## config.mk

```make
export PLATFORM = ihp-sg13g2
export DESIGN_NAME = trng_ctrl
export DESIGN_NICKNAME = d
export VERILOG_FILES = /design/src/rtl/trng_ctrl.sv
export SDC_FILE = /design/constraint.sdc
export NUM_CORES = 1
export LEC_CHECK = 0
export BUFFER_PORTS_ARGS = -buffer_cell sg13g2_buf_4
export CORE_ASPECT_RATIO = 1.1
export CORE_MARGIN = 22
export CORE_UTILIZATION = 51
export CTS_CLUSTER_SIZE = 4
export DETAILED_ROUTE_END_ITERATION = 10
export MAX_ROUTING_LAYER = Metal4
export PLACE_DENSITY_LB_ADDON = 0.08
export REMOVE_ABC_BUFFERS = 1
export SLEW_MARGIN = 20
export SYNTH_ARGS = -nofsm -noshare
export SYNTH_HDL_FRONTEND = slang
export SYNTH_SLANG_ARGS = --single-unit
```

## constraint.sdc

```tcl
create_clock -name CLK -period 1.8 [get_ports CLK]
set_clock_uncertainty 0.05 [all_clocks]
set_input_delay 0.36 -clock CLK [delete_from_list [all_inputs] [get_ports CLK]]
set_output_delay 0.36 -clock CLK [all_outputs]
set_load 0.01 [all_outputs]
```

## src/rtl/trng_ctrl.sv

```systemverilog
// trng_ctrl -- sequencer for an array of TRNG cells.
//
// Enables every cell, waits until all of them report ready, captures one
// bit per cell into a WIDTH-bit word and hands that word to a consumer with
// a VALID/TAKEN handshake. If the cells are not all ready within TIMEOUT
// cycles, the request is aborted and a sticky TIMEOUT_ERR flag is raised.
//
// Optional feature (macro TRNG_CTRL_HEALTH_EN): a repetition check that
// discards a captured word equal to the last delivered word and re-arms the
// cells. With the macro undefined, every capture is delivered.
//
// Parameters:
//   WIDTH    number of cells / output word width
//   TIMEOUT  WAIT cycles before abort (1..65535)
// Ports:
//   CLK, RST      clock, asynchronous active-high reset
//   REQ           level request, sampled in IDLE only
//   BIT_IN        one random bit per cell
//   BIT_READY     per-cell ready flags
//   CELL_EN       enable to all cells
//   CELL_ACK      one-cycle acknowledge / flush pulse to all cells
//   DATA, VALID   captured word and its valid flag
//   TAKEN         consumer acknowledge, honoured only while VALID=1
//   BUSY          high whenever the FSM is not in IDLE
//   TIMEOUT_ERR   last request aborted on timeout (sticky until next REQ)
module trng_ctrl #(
    parameter int WIDTH   = 16,
    parameter int TIMEOUT = 1023
) (
    input  logic             CLK,
    input  logic             RST,
    input  logic             REQ,
    input  logic [WIDTH-1:0] BIT_IN,
    input  logic [WIDTH-1:0] BIT_READY,
    output logic             CELL_EN,
    output logic             CELL_ACK,
    output logic [WIDTH-1:0] DATA,
    output logic             VALID,
    input  logic             TAKEN,
    output logic             BUSY,
    output logic             TIMEOUT_ERR
);

    localparam int TW = (TIMEOUT < 2) ? 1 : $clog2(TIMEOUT + 1);
    localparam logic [TW-1:0] TMAX = TW'(TIMEOUT);

    localparam logic [2:0] S_IDLE    = 3'd0;
    localparam logic [2:0] S_WAIT    = 3'd1;
    localparam logic [2:0] S_CAPTURE = 3'd2;
    localparam logic [2:0] S_HOLD    = 3'd3;
    localparam logic [2:0] S_ABORT   = 3'd4;

    logic [2:0]       state_q, state_d;
    logic [TW-1:0]    timer_q, timer_d;
    logic             cell_en_q, cell_en_d;
    logic             ack_q, ack_d;
    logic [WIDTH-1:0] data_q, data_d;
    logic             valid_q, valid_d;
    logic             busy_q, busy_d;
    logic             err_q, err_d;
`ifdef TRNG_CTRL_HEALTH_EN
    logic [WIDTH-1:0] last_q, last_d;
    logic             have_last_q, have_last_d;
`endif

    always_comb begin
        state_d   = state_q;
        timer_d   = timer_q;
        cell_en_d = cell_en_q;
        ack_d     = 1'b0;
        data_d    = data_q;
        valid_d   = valid_q;
        err_d     = err_q;
`ifdef TRNG_CTRL_HEALTH_EN
        last_d      = last_q;
        have_last_d = have_last_q;
`endif
        case (state_q)
            S_IDLE: begin
                if (REQ) begin
                    state_d   = S_WAIT;
                    timer_d   = '0;
                    err_d     = 1'b0;
                    cell_en_d = 1'b1;
                end
            end
            S_WAIT: begin
                // Ready is checked before the timeout so a capture on the
                // timeout cycle wins and raises no error.
                if (&BIT_READY) begin
                    state_d   = S_CAPTURE;
                    data_d    = BIT_IN;
                    cell_en_d = 1'b0;
                    ack_d     = 1'b1;
                end else if (timer_q == TMAX) begin
                    state_d   = S_ABORT;
                    cell_en_d = 1'b0;
                    ack_d     = 1'b1;
                    err_d     = 1'b1;
                end else begin
                    // Only reached below TMAX, so the timer never wraps.
                    timer_d = timer_q + TW'(1);
                end
            end
            S_CAPTURE: begin
`ifdef TRNG_CTRL_HEALTH_EN
                // A repeat of the last delivered word is discarded and the
                // cells are re-armed; the first word after reset always goes.
                if (have_last_q && (data_q == last_q)) begin
                    state_d   = S_WAIT;
                    timer_d   = '0;
                    cell_en_d = 1'b1;
                end else begin
                    state_d     = S_HOLD;
                    valid_d     = 1'b1;
                    last_d      = data_q;
                    have_last_d = 1'b1;
                end
`else
                state_d = S_HOLD;
                valid_d = 1'b1;
`endif
            end
            S_HOLD: begin
                if (TAKEN) begin
                    state_d = S_IDLE;
                    valid_d = 1'b0;
                end
            end
            S_ABORT: begin
                state_d = S_IDLE;
            end
            default: begin
                state_d   = S_IDLE;
                cell_en_d = 1'b0;
                valid_d   = 1'b0;
            end
        endcase
        busy_d = (state_d != S_IDLE);
    end

    always_ff @(posedge CLK or posedge RST) begin
        if (RST) begin
            state_q   <= S_IDLE;
            timer_q   <= '0;
            cell_en_q <= 1'b0;
            ack_q     <= 1'b0;
            data_q    <= '0;
            valid_q   <= 1'b0;
            busy_q    <= 1'b0;
            err_q     <= 1'b0;
`ifdef TRNG_CTRL_HEALTH_EN
            last_q      <= '0;
            have_last_q <= 1'b0;
`endif
        end else begin
            state_q   <= state_d;
            timer_q   <= timer_d;
            cell_en_q <= cell_en_d;
            ack_q     <= ack_d;
            data_q    <= data_d;
            valid_q   <= valid_d;
            busy_q    <= busy_d;
            err_q     <= err_d;
`ifdef TRNG_CTRL_HEALTH_EN
            last_q      <= last_d;
            have_last_q <= have_last_d;
`endif
        end
    end

    assign CELL_EN     = cell_en_q;
    assign CELL_ACK    = ack_q;
    assign DATA        = data_q;
    assign VALID       = valid_q;
    assign BUSY        = busy_q;
    assign TIMEOUT_ERR = err_q;

endmodule

```

==> impl_metrics.ini, run 1 <==
[cells_and_area]
n_antenna_cell = 0
fin_nets = 256
area_growth_pct = 35.7
fin_util = 0.725
final_cell_area_um2 = 3920
multi_input_area_um2 = 1150
num-fill-cells = 231
layout-drive-gt1-share = 0.339
seq_area_um2 = 1670

[worst_hold_path]
hold_class = register to register

[drt]
postRouteAntennaNets = 0
metal4_length_um = 126
via_per_inst = 6.05
wl_um = 5860
drt_iter0_drc = 97
via_count = 1355
drt_pre_antenna_iters = 4
dr_wl_metal3_um = 2900
wl_per_cell_um = 26.2
route.detailed.drc = 0
route.layer.metal2.wl_um = 2840

[yosys]
synth.area.mux_share = 0.111
yosys.area_share.simple = 0.199
synth.top_cell.area_share = 0.577
post-synth-top-area-cell = dfrbpq_1
synthXorXnorAreaFrac = 0
synth_common_cells = dfrbpq_1, mux2_1, nand2_1
synth_compound_area_frac = 0.0879
ys_warn_count = 1
ys_ff_latch = 34
synth_comb_area_leader = simple AND/OR/NAND/NOR gates
syn-cell-area_um2 = 2890
syn_avg_cell_area_um2 = 20.1
yosysUniqueCellTypes = 27
seq_area_frac_synth = 0.577
synth_ff_type = dfrbpq_1
yosysMostFrequentCell = dfrbpq_1
syn_inst = 144
synth_area_leaders = dfrbpq_1, mux2_1, mux2_2

[grt]
antenna_found_initial = 0
grt_pass1_vias = 1373
grt_max_degree = 9
grt_usage = 0.0838
gr-total-overflow = 0
grt_pass1_wl_um = 9320

[place]
place.gp.congestion = 0.743
dp_hpwl_um = 4810
placed_area_um2 = 3760
port_buffers = 56

[setup_path]
slowest_delay_ps = 250
crit_required_ps = 1850
end_kind = register
critPathSlowestCell = dfrbpq_1
worstSetupPathType = register to register
worst-path-buf-inv = 0
startpoint_type = register
crit_chain = nor2b_1 -> nor2b_2 -> nand2_1 -> nor3_1 -> mux2_1
arrival_ps = 1450
crit_family = simple AND/OR/NAND/NOR gates
critPathMaxFanout = 7

[floorplanning]
ios = 57
rows = 20
tap-cell-count = 0
die_w_um = 116
fp.dieArea_um2 = 14200
die_height_um = 123
core-area_um2 = 5410
start_util = 0.534

[clock_network]
cts_buffer_depth = 2
cts_tree = built
postCtsHoldBufs = 0
cts-resized-gates = 0
cts.sinks = 34
path_clk_slew_ps = 40
cts-buffers-inserted = 9
htreeDepth = 3
clock_latency_ps = 220
post-cts-setup-buffer-count = 0
clock_tree.root_cell = buf_4

[timing]
rsz0062_at_grt = false
clock.fmax_mhz = 713
hold_viol_final = 0
post-route-period-util = 0.779
worstMarginPinSlew_ps = 315
timing.slew.headroom = 0.874
setup_tns_ps = 0
slew_viol_final = 0
timing.final.crit_period_ps = 1400
setup_viol = 0
drv_fanout = 0

[run]
maxCapViolations = 0

[pwr]
powerDensity_nw_per_um2 = 448
power_mw = 1.76
power_leakage_nw = 125
ir_drop_mv = 2.24

[outcome]
outcome = finished clean
[cells by family (layout without fill, tap and decap cells)]
| kind of cell | after synthesis | count (layout) |
|---|---|---|
| simple gates | 58 | 58 |
| flops | 34 | 34 |
| compound gates | 25 | 25 |
| mux | 17 | 17 |
| buf+inv | 10 | 90 |
[placed cells by master (no fill, tap or decap), drive strengths merged]
master / count
or3: 1
nor2b: 2
nor4: 3
o21ai: 9
and4: 4
nor2: 6
nand4: 9
nand2: 12
a22oi: 5
nand3b: 1
mux2: 17
inv: 13
nand3: 7
and2: 4
and3: 1
buf: 77
a21oi: 6
a21o: 5
nand2b: 1
dfrbpq: 34
or4: 1
nor3: 6
[power breakdown]
part           internal, mW  switching [mW]
clock                 0.193           0.172
combinational         0.110          0.0820
sequential             1.13          0.0655
[sequential cells by signal, summed over array words and instances, names as in the netlist]
name         flops
DATA            16
timer_q         10
state_q          3
BUSY             1
CELL_ACK         1
CELL_EN          1
TIMEOUT_ERR      1
VALID            1
[layer usage]
layer,part of all wire,vias up,track usage
Metal4,0.021,0,0
Metal3,0.49,33,0.103
Metal1,-,711,-
Metal5,0,-,-
Metal2,0.48,611,0.141
[worst paths after layout]
path / depth (start not counted) / to / startpoint / slack [ps]
worst min-delay path: 2 / TIMEOUT_ERR / TIMEOUT_ERR / 240
min in group asynchronous: 2 / DATA[8] / RST / 420
worst min register to register: 2 / TIMEOUT_ERR / TIMEOUT_ERR / 240
worst max-delay path: 5 / timer_q[3] / state_q[0] / 400
max in group asynchronous: 3 / TIMEOUT_ERR / RST / 1000
worst max register to register: 5 / timer_q[3] / state_q[0] / 400
[tightest hold or removal path: cells and delay by family, from the launching register on]
family,cells,cell delay [ps]
AOI/OAI and AO/OA,1,50
and+or+nand+nor,1,30
DFF,1,180
[layout make-up]
type / count / share of cell area
multi-input combinational: 100 / 0.292
sequential: 34 / 0.425
timing repair buffer: 68 / 0.231
inverter: 7 / 0.00972
clock buffer: 9 / 0.0333
clock inverter: 6 / 0.00833
[metrics by stage]
stage | instances | hold WS [ps] | setup WS (ps)
detailed placement | 209 | 235 | 350
global route | 224 | 258 | 276
global placement | 209 | 227 | 375
CTS | 224 | 246 | 404
floorplan | 141 | 233 | 329
finish | 224 | 240 | 397
Note: power is estimated with default switching activity, not from simulation.
==> run 2: changes to the inputs <==
==> constraint.sdc (replaced) <==
create_clock -name CLK -period 1.3 [get_ports CLK]
set_clock_uncertainty 0.05 [all_clocks]
set_input_delay 0.26 -clock CLK [delete_from_list [all_inputs] [get_ports CLK]]
set_output_delay 0.26 -clock CLK [all_outputs]
set_load 0.01 [all_outputs]
==> run 2 against run 1 <==
  * Count of clock-buffer cells in the layout stayed put
  * Non-clock buffer count is 13 higher
  * Die area stayed put
  * Hold slack worse by 50 ps
  * Wire length is 5.3% higher
  * Combinational power is 47% higher
==> impl_metrics.ini, run 2 (synthesized netlist as in run 1, its figures left out) <==
[outcome]
outcome = finished clean

[drt]
wl_um = 6180
wl_per_cell_um = 26.1
drt_iter0_drc = 65
via_per_inst = 6.06
route.detailed.drc = 0
via_count = 1436
postRouteAntennaNets = 0
drt_pre_antenna_iters = 4

[clock_network]
cts_tree = built
path_clk_slew_ps = 40
clock_tree.root_cell = buf_4
htreeDepth = 3
cts-buffers-inserted = 9
postCtsHoldBufs = 0
clock_latency_ps = 220
cts.sinks = 34
post-cts-setup-buffer-count = 0
cts_buffer_depth = 2

[cells_and_area]
fin_cells = 237
n_antenna_cell = 0
layout_common_cells = buf_4, dfrbpq_1, buf_1
largest_reg_flops = 16
layout_commonest_cell = buf_4
area_growth_pct = 39.3
fin_nets = 269
layout-drive-gt1-share = 0.338

[pwr]
powerDensity_nw_per_um2 = 611
ir_drop_mv = 5.74
power_leakage_nw = 122

[worst_hold_path]
hold_class = input pin to register
min_to = DATA[10]
min_from = BIT_IN[10]
hold-path-cell-count = 2

[floorplanning]
fp.dieArea_um2 = 14200
rows = 20
start_util = 0.534
tap-cell-count = 0
die_height_um = 123
ios = 57
die_w_um = 116
core-area_um2 = 5410

[timing]
clock.fmax_mhz = 839
post-route-period-util = 0.917
rsz0062_at_grt = false
drv_fanout = 0
setup_viol = 0
setup_tns_ps = 0
slew_viol_final = 0
timing.final.crit_period_ps = 1190
worstMarginPinSlew_ps = 241
timing.slew.headroom = 0.904
hold_viol_final = 0

[place]
port_buffers = 56
place_inst = 222
dp_hpwl_um = 4960
place.gp.congestion = 0.748

[grt]
grt_pass1_wl_um = 9600
grt_max_degree = 9
antenna_found_initial = 0
grt_pass1_vias = 1432
grt_usage = 0.0861
gr-total-overflow = 0

[setup_path]
crit_required_ps = 1330
rr_worst_depth = 6
arrival_ps = 1220
worstReg2RegStart = timer_q[2]
worstSetupPathType = register to register
crit_chain = and4_2 -> nand4_1 -> buf_1 -> nand4_1 -> nand3_1 -> o21ai_1
cpMostUsedCell = nand4_1
startpoint_type = register
critPathSlowestCell = dfrbpq_1
slowest_delay_ps = 240
worst-path-buf-inv = 1
crit_family = simple AND/OR/NAND/NOR gates
ff2ff_setup_slack_ps = 110
end_kind = register
r2r_end = timer_q[7]
critPathMaxFanout = 6

[run]
maxCapViolations = 0
run 2: changes by cell type in the layout (fill, tap and decap cells not counted):
cell     previous run  this run
and4_2              0         1
buf_1              11        22
and4_1              4         3
buf_2               0         2
nand2_1            11        10
nand2_2             1         2
run 2: worst max path at each step:
| stage | startpoint | end | depth (start not counted) |
|---|---|---|---|
| 3_5_place_dp | BIT_READY[4] | timer_q[7] | 8 |
| 2_1_floorplan | BIT_READY[5] | DATA[0] | 4 |
| 3_3_place_gp | BIT_READY[5] | timer_q[3] | 7 |
| 4_1_cts | state_q[0] | timer_q[3] | 5 |
| 6_report | timer_q[2] | timer_q[7] | 6 |
| 5_1_grt | timer_q[2] | timer_q[7] | 6 |
run 2: repair_timing:
item,CTS,global route
gates resized for setup,0,2
endpoints found under the hold margin,0,0
setup endpoints to repair,0,2
run 2: where the power goes:
| part | total [mW] | switching, mW | internal (mW) |
|---|---|---|---|
| registers | 1.66 | 0.0925 | 1.57 |
| logic | 0.283 | 0.125 | 0.158 |
| clock network | 0.515 | 0.248 | 0.267 |
run 2: metal layers:
| layer | track usage | routed length, µm | vias to the layer above |
|---|---|---|---|
| Metal4 | 0 | 267 | 0 |
| Metal3 | 0.0987 | 2920 | 47 |
| Metal1 | - | - | 740 |
| Metal2 | 0.155 | 2990 | 649 |
| Metal5 | - | 0 | - |
run 2: layout make-up:
type,count,area [µm²]
fill,218,1380
sequential,34,1670
multi-input combinational,100,1150
timing repair buffer,81,1010
clock inverter,6,32.7
inverter,7,38.1
clock buffer,9,131
run 2: stage by stage:
step,total power [mW],hold slack (ps),instance area [µm²],setup slack [ps],util
floorplan,1.81,233,2850,-70.6,-
global placement,1.94,227,3860,-15.0,0.713
detailed placement,1.95,237,3860,-57.4,0.713
CTS,2.48,178,4020,52.8,0.743
global route,2.56,162,4020,8.39,0.744
finish,2.46,190,4020,108,0.744
run 2: worst reg2reg max path: cells and delay by family, from the launching register on:
| kind | cells | stage delay [ps] |
|---|---|---|
| and+or+nand+nor | 4 | 560 |
| DFF | 1 | 240 |
| buffers and inverters | 1 | 150 |
| AOI/OAI and AO/OA | 1 | 60 |
